[src/rtl/core_ctrl_pkg.sv]
// rtl/core_ctrl_pkg.sv - RV32I control-core shared ISA types, opcodes, FSM states and wb_sel encoding
package core_ctrl_pkg;

   // Base opcodes handled by the control core
   localparam logic [6:0] OPC_LUI      = 7'b0110111;
   localparam logic [6:0] OPC_AUIPC    = 7'b0010111;
   localparam logic [6:0] OPC_JAL      = 7'b1101111;
   localparam logic [6:0] OPC_JALR     = 7'b1100111;
   localparam logic [6:0] OPC_BRANCH   = 7'b1100011;
   localparam logic [6:0] OPC_LOAD     = 7'b0000011;
   localparam logic [6:0] OPC_STORE    = 7'b0100011;
   localparam logic [6:0] OPC_OP_IMM   = 7'b0010011;
   localparam logic [6:0] OPC_OP       = 7'b0110011;
   localparam logic [6:0] OPC_MISC_MEM = 7'b0001111;
   localparam logic [6:0] OPC_SYSTEM   = 7'b1110011;

   // Writeback source select
   localparam logic [1:0] WB_ALU = 2'd0;
   localparam logic [1:0] WB_MEM = 2'd1;
   localparam logic [1:0] WB_PC4 = 2'd2;

   typedef enum logic [2:0] {
      ST_IDLE,
      ST_FETCH,
      ST_DECODE,
      ST_EXEC,
      ST_MEM,
      ST_WB,
      ST_TRAP
   } state_t;

   typedef enum logic [3:0] {
      CLS_LUI,
      CLS_AUIPC,
      CLS_JAL,
      CLS_JALR,
      CLS_BRANCH,
      CLS_LOAD,
      CLS_STORE,
      CLS_OP_IMM,
      CLS_OP,
      CLS_MISC_MEM,
      CLS_ILLEGAL
   } inst_class_t;

   typedef struct packed {
      logic [6:0] funct7;
      logic [4:0] rs2;
      logic [4:0] rs1;
      logic [2:0] funct3;
      logic [4:0] rd;
      logic [6:0] opcode;
   } r_type_t;

   typedef struct packed {
      logic [11:0] imm;
      logic [4:0]  rs1;
      logic [2:0]  funct3;
      logic [4:0]  rd;
      logic [6:0]  opcode;
   } i_type_t;

   typedef struct packed {
      logic [6:0] imm_hi;
      logic [4:0] rs2;
      logic [4:0] rs1;
      logic [2:0] funct3;
      logic [4:0] imm_lo;
      logic [6:0] opcode;
   } s_type_t;

   typedef struct packed {
      logic [19:0] imm;
      logic [4:0]  rd;
      logic [6:0]  opcode;
   } u_type_t;

   typedef union packed {
      r_type_t     r;
      i_type_t     i;
      s_type_t     s;
      u_type_t     u;
      logic [31:0] raw;
   } rv32i_inst_t;

   // Sequential PC step; the 32-bit sum wraps naturally past FFFF_FFFC
   function automatic logic [31:0] pc_plus4(input logic [31:0] a);
      return a + 32'd4;
   endfunction

endpackage

[src/rtl/core_ctrl_dec.sv]
// rtl/core_ctrl_dec.sv - combinational RV32I opcode classifier with illegal flag
module core_ctrl_dec
   import core_ctrl_pkg::*;
(
   input  rv32i_inst_t inst,
   output inst_class_t cls,
   output logic        illegal,
   output logic        rd_zero
);

   // Only opcode and rd steer the controller; the remaining fields belong to the datapath
   logic unused_fields;
   assign unused_fields = ^{inst.r.funct7, inst.r.rs2, inst.r.rs1, inst.r.funct3};

   // Map the opcode field onto an instruction class; SYSTEM and unknowns are illegal
   always_comb begin
      cls = CLS_ILLEGAL;
      case (inst.r.opcode)
         OPC_LUI:      cls = CLS_LUI;
         OPC_AUIPC:    cls = CLS_AUIPC;
         OPC_JAL:      cls = CLS_JAL;
         OPC_JALR:     cls = CLS_JALR;
         OPC_BRANCH:   cls = CLS_BRANCH;
         OPC_LOAD:     cls = CLS_LOAD;
         OPC_STORE:    cls = CLS_STORE;
         OPC_OP_IMM:   cls = CLS_OP_IMM;
         OPC_OP:       cls = CLS_OP;
         OPC_MISC_MEM: cls = CLS_MISC_MEM;
         default:      cls = CLS_ILLEGAL;
      endcase
   end

   assign illegal = (cls == CLS_ILLEGAL);
   assign rd_zero = (inst.r.rd == 5'd0);

endmodule

[src/rtl/core_ctrl.sv]
// rtl/core_ctrl.sv - multi-cycle RV32I control FSM with PC, IR and retired-instruction counter
module core_ctrl
   import core_ctrl_pkg::*;
#(
   parameter logic [31:0] RESET_PC = 32'h0000_0000
) (
   input  logic        clk,
   input  logic        rst_n,
   output logic        ifu_req,
   output logic [31:0] ifu_addr,
   input  logic        ifu_ack,
   input  logic [31:0] ifu_rdata,
   output logic        dmem_req,
   output logic        dmem_we,
   input  logic        dmem_ack,
   input  logic        br_taken,
   input  logic [31:0] tgt_pc,
   input  logic        instret_wr,
   input  logic [31:0] instret_wdata,
   output logic [31:0] pc,
   output rv32i_inst_t ir,
   output logic        rf_we,
   output logic [1:0]  wb_sel,
   output logic        trap,
   output logic [31:0] instret
);

   state_t      state_q, state_d;
   logic [31:0] pc_q, pc_d;
   rv32i_inst_t ir_q;
   logic [31:0] instret_q;
   logic        trap_q;
   logic [31:0] tgt_q;

   logic        ir_ld;
   logic        tgt_ld;
   logic        retire;
   logic        misalign;
   logic [31:0] pc4;

   inst_class_t cls;
   logic        illegal;
   logic        rd_zero;

   core_ctrl_dec u_dec (
      .inst    (ir_q),
      .cls     (cls),
      .illegal (illegal),
      .rd_zero (rd_zero)
   );

   assign pc4      = pc_plus4(pc_q);
   assign misalign = (tgt_pc[1:0] != 2'b00);

   // Next-state, PC update and handshake/strobe outputs, all decoded from the current state
   always_comb begin
      state_d  = state_q;
      pc_d     = pc_q;
      ir_ld    = 1'b0;
      tgt_ld   = 1'b0;
      retire   = 1'b0;
      ifu_req  = 1'b0;
      dmem_req = 1'b0;
      dmem_we  = 1'b0;
      rf_we    = 1'b0;
      wb_sel   = WB_ALU;
      case (state_q)
         ST_IDLE: state_d = ST_FETCH;
         ST_FETCH: begin
            ifu_req = 1'b1;
            if (ifu_ack) begin
               ir_ld   = 1'b1;
               state_d = ST_DECODE;
            end
         end
         ST_DECODE: state_d = illegal ? ST_TRAP : ST_EXEC;
         ST_EXEC: begin
            case (cls)
               CLS_LOAD, CLS_STORE: state_d = ST_MEM;
               CLS_BRANCH: begin
                  if (br_taken && misalign) begin
                     state_d = ST_TRAP;
                  end else begin
                     pc_d    = br_taken ? tgt_pc : pc4;
                     retire  = 1'b1;
                     state_d = ST_FETCH;
                  end
               end
               CLS_MISC_MEM: begin
                  pc_d    = pc4;
                  retire  = 1'b1;
                  state_d = ST_FETCH;
               end
               CLS_JAL, CLS_JALR: begin
                  // Jump target is captured now but only committed to pc in WB
                  if (misalign) begin
                     state_d = ST_TRAP;
                  end else begin
                     tgt_ld  = 1'b1;
                     state_d = ST_WB;
                  end
               end
               default: state_d = ST_WB;
            endcase
         end
         ST_MEM: begin
            dmem_req = 1'b1;
            dmem_we  = (cls == CLS_STORE);
            if (dmem_ack) begin
               if (cls == CLS_STORE) begin
                  pc_d    = pc4;
                  retire  = 1'b1;
                  state_d = ST_FETCH;
               end else begin
                  state_d = ST_WB;
               end
            end
         end
         ST_WB: begin
            rf_we = !rd_zero;
            if (cls == CLS_LOAD) begin
               wb_sel = WB_MEM;
            end else if (cls == CLS_JAL || cls == CLS_JALR) begin
               wb_sel = WB_PC4;
            end
            pc_d    = (cls == CLS_JAL || cls == CLS_JALR) ? tgt_q : pc4;
            retire  = 1'b1;
            state_d = ST_FETCH;
         end
         ST_TRAP: state_d = ST_TRAP;
         default: state_d = ST_IDLE;
      endcase
   end

   // State, PC, IR, jump-target latch, retire counter and sticky trap flag
   always_ff @(posedge clk) begin
      if (!rst_n) begin
         state_q   <= ST_IDLE;
         pc_q      <= RESET_PC;
         ir_q      <= '0;
         instret_q <= '0;
         trap_q    <= 1'b0;
         tgt_q     <= '0;
      end else begin
         state_q <= state_d;
         pc_q    <= pc_d;
         if (ir_ld) begin
            ir_q <= ifu_rdata;
         end
         if (tgt_ld) begin
            tgt_q <= tgt_pc;
         end
         // Counter preload wins over a same-cycle retire; a halted core keeps its count
         if (instret_wr && state_q != ST_TRAP) begin
            instret_q <= instret_wdata;
         end else if (retire) begin
            instret_q <= instret_q + 32'd1;
         end
         if (state_d == ST_TRAP) begin
            trap_q <= 1'b1;
         end
      end
   end

   assign ifu_addr = pc_q;
   assign pc       = pc_q;
   assign ir       = ir_q;
   assign instret  = instret_q;
   assign trap     = trap_q;

endmodule

[config.mk]
export PLATFORM = asap7
export DESIGN_NAME = core_ctrl
export DESIGN_NICKNAME = d
export VERILOG_FILES = /design/src/rtl/core_ctrl_pkg.sv /design/src/rtl/core_ctrl_dec.sv /design/src/rtl/core_ctrl.sv
export SDC_FILE = /design/constraint.sdc
export NUM_CORES = 1
export LEC_CHECK = 0
export ABC_AREA = 1
export BUFFER_PORTS_ARGS = -buffer_cell BUFx3_ASAP7_75t_R
export CAP_MARGIN = 20
export CORE_MARGIN = 1.2
export CORE_UTILIZATION = 25
export CORNER = WC
export CTS_CLUSTER_DIAMETER = 8
export DETAILED_ROUTE_END_ITERATION = 7
export GPL_TIMING_DRIVEN = 1
export PLACE_DENSITY_LB_ADDON = 0.25
export SYNTH_ARGS = -nofsm -noshare
export SYNTH_HDL_FRONTEND = slang
export SYNTH_SLANG_ARGS = --single-unit
[constraint.sdc]
# times in ps, capacitances in fF
create_clock -name clk -period 1040 [get_ports clk]
set_input_delay 104 -clock clk [delete_from_list [all_inputs] [get_ports clk]]
set_output_delay 104 -clock clk [all_outputs]
set_load 5 [all_outputs]
==> results of run 1 <==
-- synth_stat cells (4+ instances only) --
cell type             number  area share
NAND2x1_ASAP7_75t_R      163        0.11
INVx1_ASAP7_75t_R        144       0.047
DFFHQNx1_ASAP7_75t_R     132        0.29
NOR2x1_ASAP7_75t_R       118       0.077
BUFx2_ASAP7_75t_R        110       0.060
OA211x2_ASAP7_75t_R       62       0.054
OAI21x1_ASAP7_75t_R       58       0.050
AO21x1_ASAP7_75t_R        53       0.035
AOI21x1_ASAP7_75t_R       47       0.041
AND2x2_ASAP7_75t_R        38       0.025
BUFx3_ASAP7_75t_R         31       0.020
XOR2x2_ASAP7_75t_R        30       0.036
AOI22x1_ASAP7_75t_R       26       0.028
NOR2x2_ASAP7_75t_R        26       0.028
AND3x1_ASAP7_75t_R        25       0.016
OA21x2_ASAP7_75t_R        20       0.015
NAND3x1_ASAP7_75t_R       14       0.017
INVx2_ASAP7_75t_R          9      0.0039
OR3x1_ASAP7_75t_R          9      0.0059
NAND2x2_ASAP7_75t_R        7      0.0076
BUFx6f_ASAP7_75t_R         6      0.0065
AOI211x1_ASAP7_75t_R       4      0.0052
BUFx4f_ASAP7_75t_R         4      0.0035
-- state kept, by name (all words and copies together) (netlist names) --
| name | flops |
|---|---|
| tgt_q | 32 |
| state_q | 3 |
| ir | 32 |
| ifu_addr | 32 |
| trap | 1 |
| instret | 32 |
-- report_power, final --
| group | switching (mW) | total [mW] | internal (mW) |
|---|---|---|---|
| Combinational | 0.0922 | 0.160 | 0.0658 |
| Sequential | 0.0162 | 0.158 | 0.141 |
| Clock | 0.0595 | 0.185 | 0.125 |
| Total | 0.168 | 0.502 | 0.332 |
-- final cells by class --
| type | count | area, um2 |
|---|---|---|
| Fill cell | 2531 | 374.0 |
| Multi-Input combinational cell | 719 | 76.08 |
| Sequential cell | 132 | 38.49 |
| Timing Repair Buffer | 245 | 21.46 |
| Clock buffer | 27 | 7.655 |
| Inverter | 158 | 7.305 |
| Tap cell | 170 | 4.957 |
| Clock inverter | 5 | 0.4957 |
-- cell families (layout without fill, tap and decap cells) --
group                  count (synthesis)  after routing  share of synthesized area
flip-flops                           132            132                     0.2869
AO/OA/AOI/OAI                        274            274                     0.2329
XOR/XNOR                              31             31                    0.03706
buffers and inverters                310            435                     0.1461
AND/OR/NAND/NOR                      414            414                     0.2970
-- layer usage --
| metal | share of wire | track usage | up-vias |
|---|---|---|---|
| M7 | 0 | 0 | - |
| M6 | 0 | 0 | 0 |
| M5 | 0.043 | 0.02325 | 2 |
| M4 | 0.097 | 0.03498 | 154 |
| M3 | 0.45 | 0.1215 | 458 |
| M2 | 0.41 | 0.1377 | 5134 |
| M1 | - | - | 3842 |
-- how the worst max path moves through the flow --
stage | start | cells after the start | end | slack [ps]
floorplan | ir[2] | 9 | tgt_q[25] | 568
global route | ir[4] | 6 | wb_sel[1] | 242
finish | ir[4] | 6 | wb_sel[1] | 282
detailed placement | state_q[0] | 8 | instret[10] | 381
CTS | state_q[1] | 6 | wb_sel[1] | 273
global placement | state_q[0] | 8 | instret[10] | 385
-- placed cells by master, fill, tap and decap left out, drive strengths merged, types with 27 or more instances in the layout --
| cell type | netlist | layout |
|---|---|---|
| INV | 158 | 163 |
| NOR2 | 144 | 144 |
| AO21 | 53 | 53 |
| XOR2 | 30 | 30 |
| NAND2 | 170 | 170 |
| AND2 | 39 | 39 |
| DFFHQN | 132 | 132 |
| OA211 | 62 | 62 |
| AOI21 | 47 | 47 |
| BUF | 152 | 272 |
| OAI21 | 58 | 58 |
| AND3 | 27 | 27 |
-- worst reg2reg max path, stage delays in order, from the launching register on --
cell	delay [ps]
DFFHQNx1_ASAP7_75t_R	93
INVx2_ASAP7_75t_R	28
NOR2x1_ASAP7_75t_R	23
AO21x2_ASAP7_75t_R	110
INVx2_ASAP7_75t_R	150
AOI21x1_ASAP7_75t_R	52
BUFx2_ASAP7_75t_R	110
OAI21x1_ASAP7_75t_R	50
NOR2x2_ASAP7_75t_R	18
-- metrics by stage --
| stage | setup slack (ps) | hold WS, ps | instances | utilization |
|---|---|---|---|---|
| finish | 281.5 | 19.64 | 1456 | 0.2949 |
| detailed placement | 380.7 | 77.01 | 1424 | 0.2796 |
| CTS | 272.6 | 10.59 | 1456 | 0.2949 |
| global placement | 384.6 | 75.95 | 1424 | 0.2796 |
| global route | 242.4 | 10.24 | 1456 | 0.2949 |
| floorplan | 568.2 | 73.91 | 1161 | - |
==> out/metrics.json, run 1 <==
{
  "route": {
    "starting_drt_drc_count": 145,
    "m4RoutedLength_um": 333,
    "ant_nets": 0,
    "wl_m3_um": 1552,
    "drtPass1Iterations": 4,
    "routed_via_density": 6.587,
    "routed_wl_um": 3428,
    "wire_length_on_m2_um": 1393,
    "drcViolationCount": 0,
    "route.vias.total": 9590,
    "route.detailed.wl_per_inst_um": 2.354
  },
  "layout": {
    "post_route_cells_drive_above_1_share": 0.3764,
    "area_delta_synth_final_pct": 16.62,
    "fin_nets": 1375,
    "n_antenna_cell": 0,
    "final_design_instance_area_without_fill_um2": 156.4
  },
  "placement": {
    "post-dp-hpwl_um": 2594,
    "io_buffers": 236,
    "place.gp.congestion": 0.5313,
    "post_place_instance_area_um2": 148.3
  },
  "logic_synthesis": {
    "synth.avg_cell_area_um2": 0.1155,
    "synth.ff_latch_count": 132,
    "netlist_instances": 1161,
    "synth.distinct_cells": 38,
    "synth.net_count": 1263,
    "synthArstFlopShare": 0,
    "ys.warnings.count": 1,
    "synthFlopType": "DFFHQNx1_ASAP7_75t_R",
    "yosysSeqAreaShare": 0.2869,
    "synth_cell_area_um2": 134.2
  },
  "worst_setup_path": {
    "critical_path_class": "register to output port",
    "r2r_depth": 8,
    "list_of_cells_traversed_by_the_critical_path": "INVx3 > NOR3x1 > NAND2x2 > NOR2x2 > BUFx2 > BUFx3",
    "critical-path-top-delay-family": "buffers and inverters",
    "reg2reg_from": "state_q[0]",
    "critical_path_peak_fanout": 20,
    "rr_endpoint": "instret[10]",
    "crit_arrival_ps": 654,
    "startpoint_type": "register",
    "required_ps": 936,
    "flop2flop_setup_slack_ps": 380,
    "slowest_delay_ps": 131,
    "end_kind": "output port",
    "critPathBufInv": 3,
    "crit_path_top_delay_cell": "DFFHQNx1_ASAP7_75t_R"
  },
  "cts": {
    "clock_tree.htree_level_count": 4,
    "ctsHoldBuffers": 0,
    "ctsResizeCount": 0,
    "cts_buffers": 17,
    "clock_tree.buffer_depth": 2,
    "clock_tree_from_tritoncts": "done",
    "postCtsSetupRepairBufs": 0,
    "clk_root_buffer_cell": "BUFx8_ASAP7_75t_R",
    "clock-sinks": 132,
    "clk_pin_slew_worst_paths_ps": 18,
    "clk_latency_ps": 119
  },
  "grt": {
    "grt_overflow": 0,
    "track_usage": 0.06458,
    "via_count_of_the_first_global_routing_pass": 9322,
    "first_pass_grt_wire_length_um": 5142,
    "grt_max_degree": 65
  },
  "power": {
    "static-leakage-power_nw": 2146,
    "power.density_cell_area_nw_per_um2": 3211,
    "power.total_mw": 0.5023,
    "ir_drop_uv": 851.4
  },
  "worst_hold_path": {
    "worst_hold_path.endpoint": "instret[0]",
    "hold_path_depth": 3,
    "hp-class": "primary input to register",
    "hold_path.startpoint": "instret_wdata[0]"
  },
  "status": {
    "run_status": "complete, no violations"
  },
  "floorplan": {
    "die_width_um": 25.56,
    "core_area_um2": 530.4,
    "core.rowCount": 85,
    "initial_utilization": 0.2529,
    "chipHeight_um": 25.56,
    "number_of_top_level_design_ports": 237,
    "floorplan.die_area_um2": 653.5
  },
  "timing": {
    "fmax_mhz": 1318,
    "min_period_over_period": 0.7293,
    "fin_worst_skew_ps": 11.08,
    "finalWorstPathRequiredPeriod_ps": 758.5,
    "grt_setup_unrepaired": "no",
    "maxSlewViolCount": 0,
    "setup_viol_count_final": 0,
    "final_hold_viol_count": 0,
    "actual_transition_at_the_worst_max_transition_pin_ps": 248.5,
    "finalSetupTns_ps": 0,
    "timing.max_slew.rel_slack": 0.2235
  },
  "flow_run": {
    "max_cap_viol_count": 0
  }
}
(Power assumes the default switching activity.)
==> run 2: changes to the inputs <==
==> constraint.sdc (replaced) <==
# times in ps, capacitances in fF
create_clock -name clk -period 720 [get_ports clk]
set_input_delay 72 -clock clk [delete_from_list [all_inputs] [get_ports clk]]
set_output_delay 72 -clock clk [all_outputs]
set_load 5 [all_outputs]
==> out/metrics.json, run 2 (synthesized netlist as in run 1, its figures left out) <==
{
  "placement": {
    "post_place_instance_area_um2": 148.9,
    "dpl.cell_count": 1429,
    "place.gp.congestion": 0.5409,
    "io_buffers": 236,
    "placement.setup.worst_slack_ps": 153.6,
    "post-dp-hpwl_um": 2613
  },
  "route": {
    "ant_nets": 0,
    "routed_wl_um": 3464,
    "route.vias.total": 9820,
    "m4RoutedLength_um": 315,
    "wire_length_on_m2_um": 1417,
    "drtPass1Iterations": 4,
    "routed_via_density": 6.444,
    "wl_m3_um": 1587,
    "starting_drt_drc_count": 126,
    "route.detailed.wl_per_inst_um": 2.273,
    "drcViolationCount": 0
  },
  "cts": {
    "clk_latency_ps": 127,
    "clock-sinks": 132,
    "postCtsSetupRepairBufs": 0,
    "clock_tree_from_tritoncts": "done",
    "clock_tree.htree_level_count": 4,
    "clk_root_buffer_cell": "BUFx8_ASAP7_75t_R",
    "clock_tree.buffer_depth": 2,
    "cts_buffers": 17,
    "clk_pin_slew_worst_paths_ps": 19
  },
  "power": {
    "power.total_mw": 0.6905,
    "ir_drop_uv": 1166,
    "static-leakage-power_nw": 2188,
    "power.density_cell_area_nw_per_um2": 4309
  },
  "grt": {
    "via_count_of_the_first_global_routing_pass": 9416,
    "first_pass_grt_wire_length_um": 5210,
    "track_usage": 0.06524,
    "grt_max_degree": 65,
    "grt_overflow": 0
  },
  "timing": {
    "final_hold_viol_count": 0,
    "fin_worst_skew_ps": 20.97,
    "maxSlewViolCount": 0,
    "finalSetupTns_ps": 0,
    "min_period_over_period": 0.9014,
    "grt_setup_unrepaired": "no",
    "fmax_mhz": 1541,
    "finalWorstSetupSlack_ps": 71.03,
    "whs_ps": 7.715,
    "finalWorstPathRequiredPeriod_ps": 649.0,
    "timing.max_slew.rel_slack": 0.2377,
    "actual_transition_at_the_worst_max_transition_pin_ps": 243.9,
    "setup_viol_count_final": 0
  },
  "layout": {
    "instances_no_fill": 1524,
    "final_common_cell": "BUFx3_ASAP7_75t_R",
    "area_delta_synth_final_pct": 19.45,
    "seqCellArea_um2": 38.49,
    "fin_nets": 1443,
    "n_antenna_cell": 0,
    "post_route_cells_drive_above_1_share": 0.4077,
    "filler_cell_count": 2437,
    "multi_input_area_um2": 76.08,
    "fin_util": 0.3021,
    "final_design_instance_area_without_fill_um2": 160.2,
    "most-common-layout-cells": "BUFx3_ASAP7_75t_R, NAND2x1_ASAP7_75t_R, INVx1_ASAP7_75t_R"
  },
  "floorplan": {
    "die_width_um": 25.56,
    "initial_utilization": 0.2529,
    "chipHeight_um": 25.56,
    "number_of_top_level_design_ports": 237,
    "floorplan.die_area_um2": 653.5,
    "core.rowCount": 85,
    "core_area_um2": 530.4
  },
  "worst_setup_path": {
    "flop2flop_setup_slack_ps": 139,
    "critical_path_class": "register to output port",
    "crit_path_top_delay_cell": "DFFHQNx1_ASAP7_75t_R",
    "list_of_cells_traversed_by_the_critical_path": "INVx3 > NOR3x1 > NAND2x2 > NOR2x2 > BUFx2 > BUFx3",
    "required_ps": 648,
    "critical_path_peak_fanout": 12,
    "end_kind": "output port",
    "startpoint_type": "register",
    "slowest_delay_ps": 128,
    "crit_arrival_ps": 577
  },
  "flow_run": {
    "max_cap_viol_count": 0
  },
  "status": {
    "run_status": "complete, no violations"
  },
  "worst_hold_path": {
    "hp-class": "primary input to register"
  }
}
## run 2: cell count changes in the layout (fill, tap and decap cells not counted), moves of 2 or more
| cell | delta |
|---|---|
| BUFx24_ASAP7_75t_R | -3 |
| BUFx4f_ASAP7_75t_R | -3 |
| INVx3_ASAP7_75t_R | +6 |
| BUFx2_ASAP7_75t_R | +64 |
| BUFx6f_ASAP7_75t_R | +2 |
| BUFx3_ASAP7_75t_R | +2 |
## run 2: where the power goes
part / internal, mW / switching (mW)
clock network: 0.142 / 0.0854
registers: 0.204 / 0.0234
logic: 0.0988 / 0.135
## run 2: metal layers
metal / global-route usage / vias to the layer above / share of wire
M7: 0 / - / 0
M6: 0 / 0 / 0
M5: 0.02319 / 0 / 0.042
M4: 0.03237 / 141 / 0.091
M3: 0.1237 / 453 / 0.46
M2: 0.1408 / 5247 / 0.41
M1: - / 3979 / -
## run 2: final timing paths
kind             endpoint  depth (start not counted)               from
min           instret[23]                          4  instret_wdata[23]
min reg2reg          trap                          1               trap
max             wb_sel[1]                          6              ir[4]
max reg2reg  ifu_addr[28]                          9              ir[5]
## run 2: repair_timing
action,in CTS,in global routing
hold buffers,50,13
endpoints found under the hold margin,50,13
resized for setup,0,0
## run 2: area by class of cell
| type | count | area share |
|---|---|---|
| Inverter | 158 | 0.04558 |
| Clock buffer | 21 | 0.03658 |
| Clock inverter | 11 | 0.005732 |
| Tap cell | 170 | 0.03093 |
| Multi-Input combinational cell | 719 | 0.4748 |
| Sequential cell | 132 | 0.2402 |
| Timing Repair Buffer | 313 | 0.1662 |
## run 2: critical path, delay by kind of cell (launching register included)
| family | cells | cell delay, ps |
|---|---|---|
| buffers and inverters | 3 | 177 |
| AND/OR/NAND/NOR | 3 | 136 |
| flip-flops | 1 | 128 |
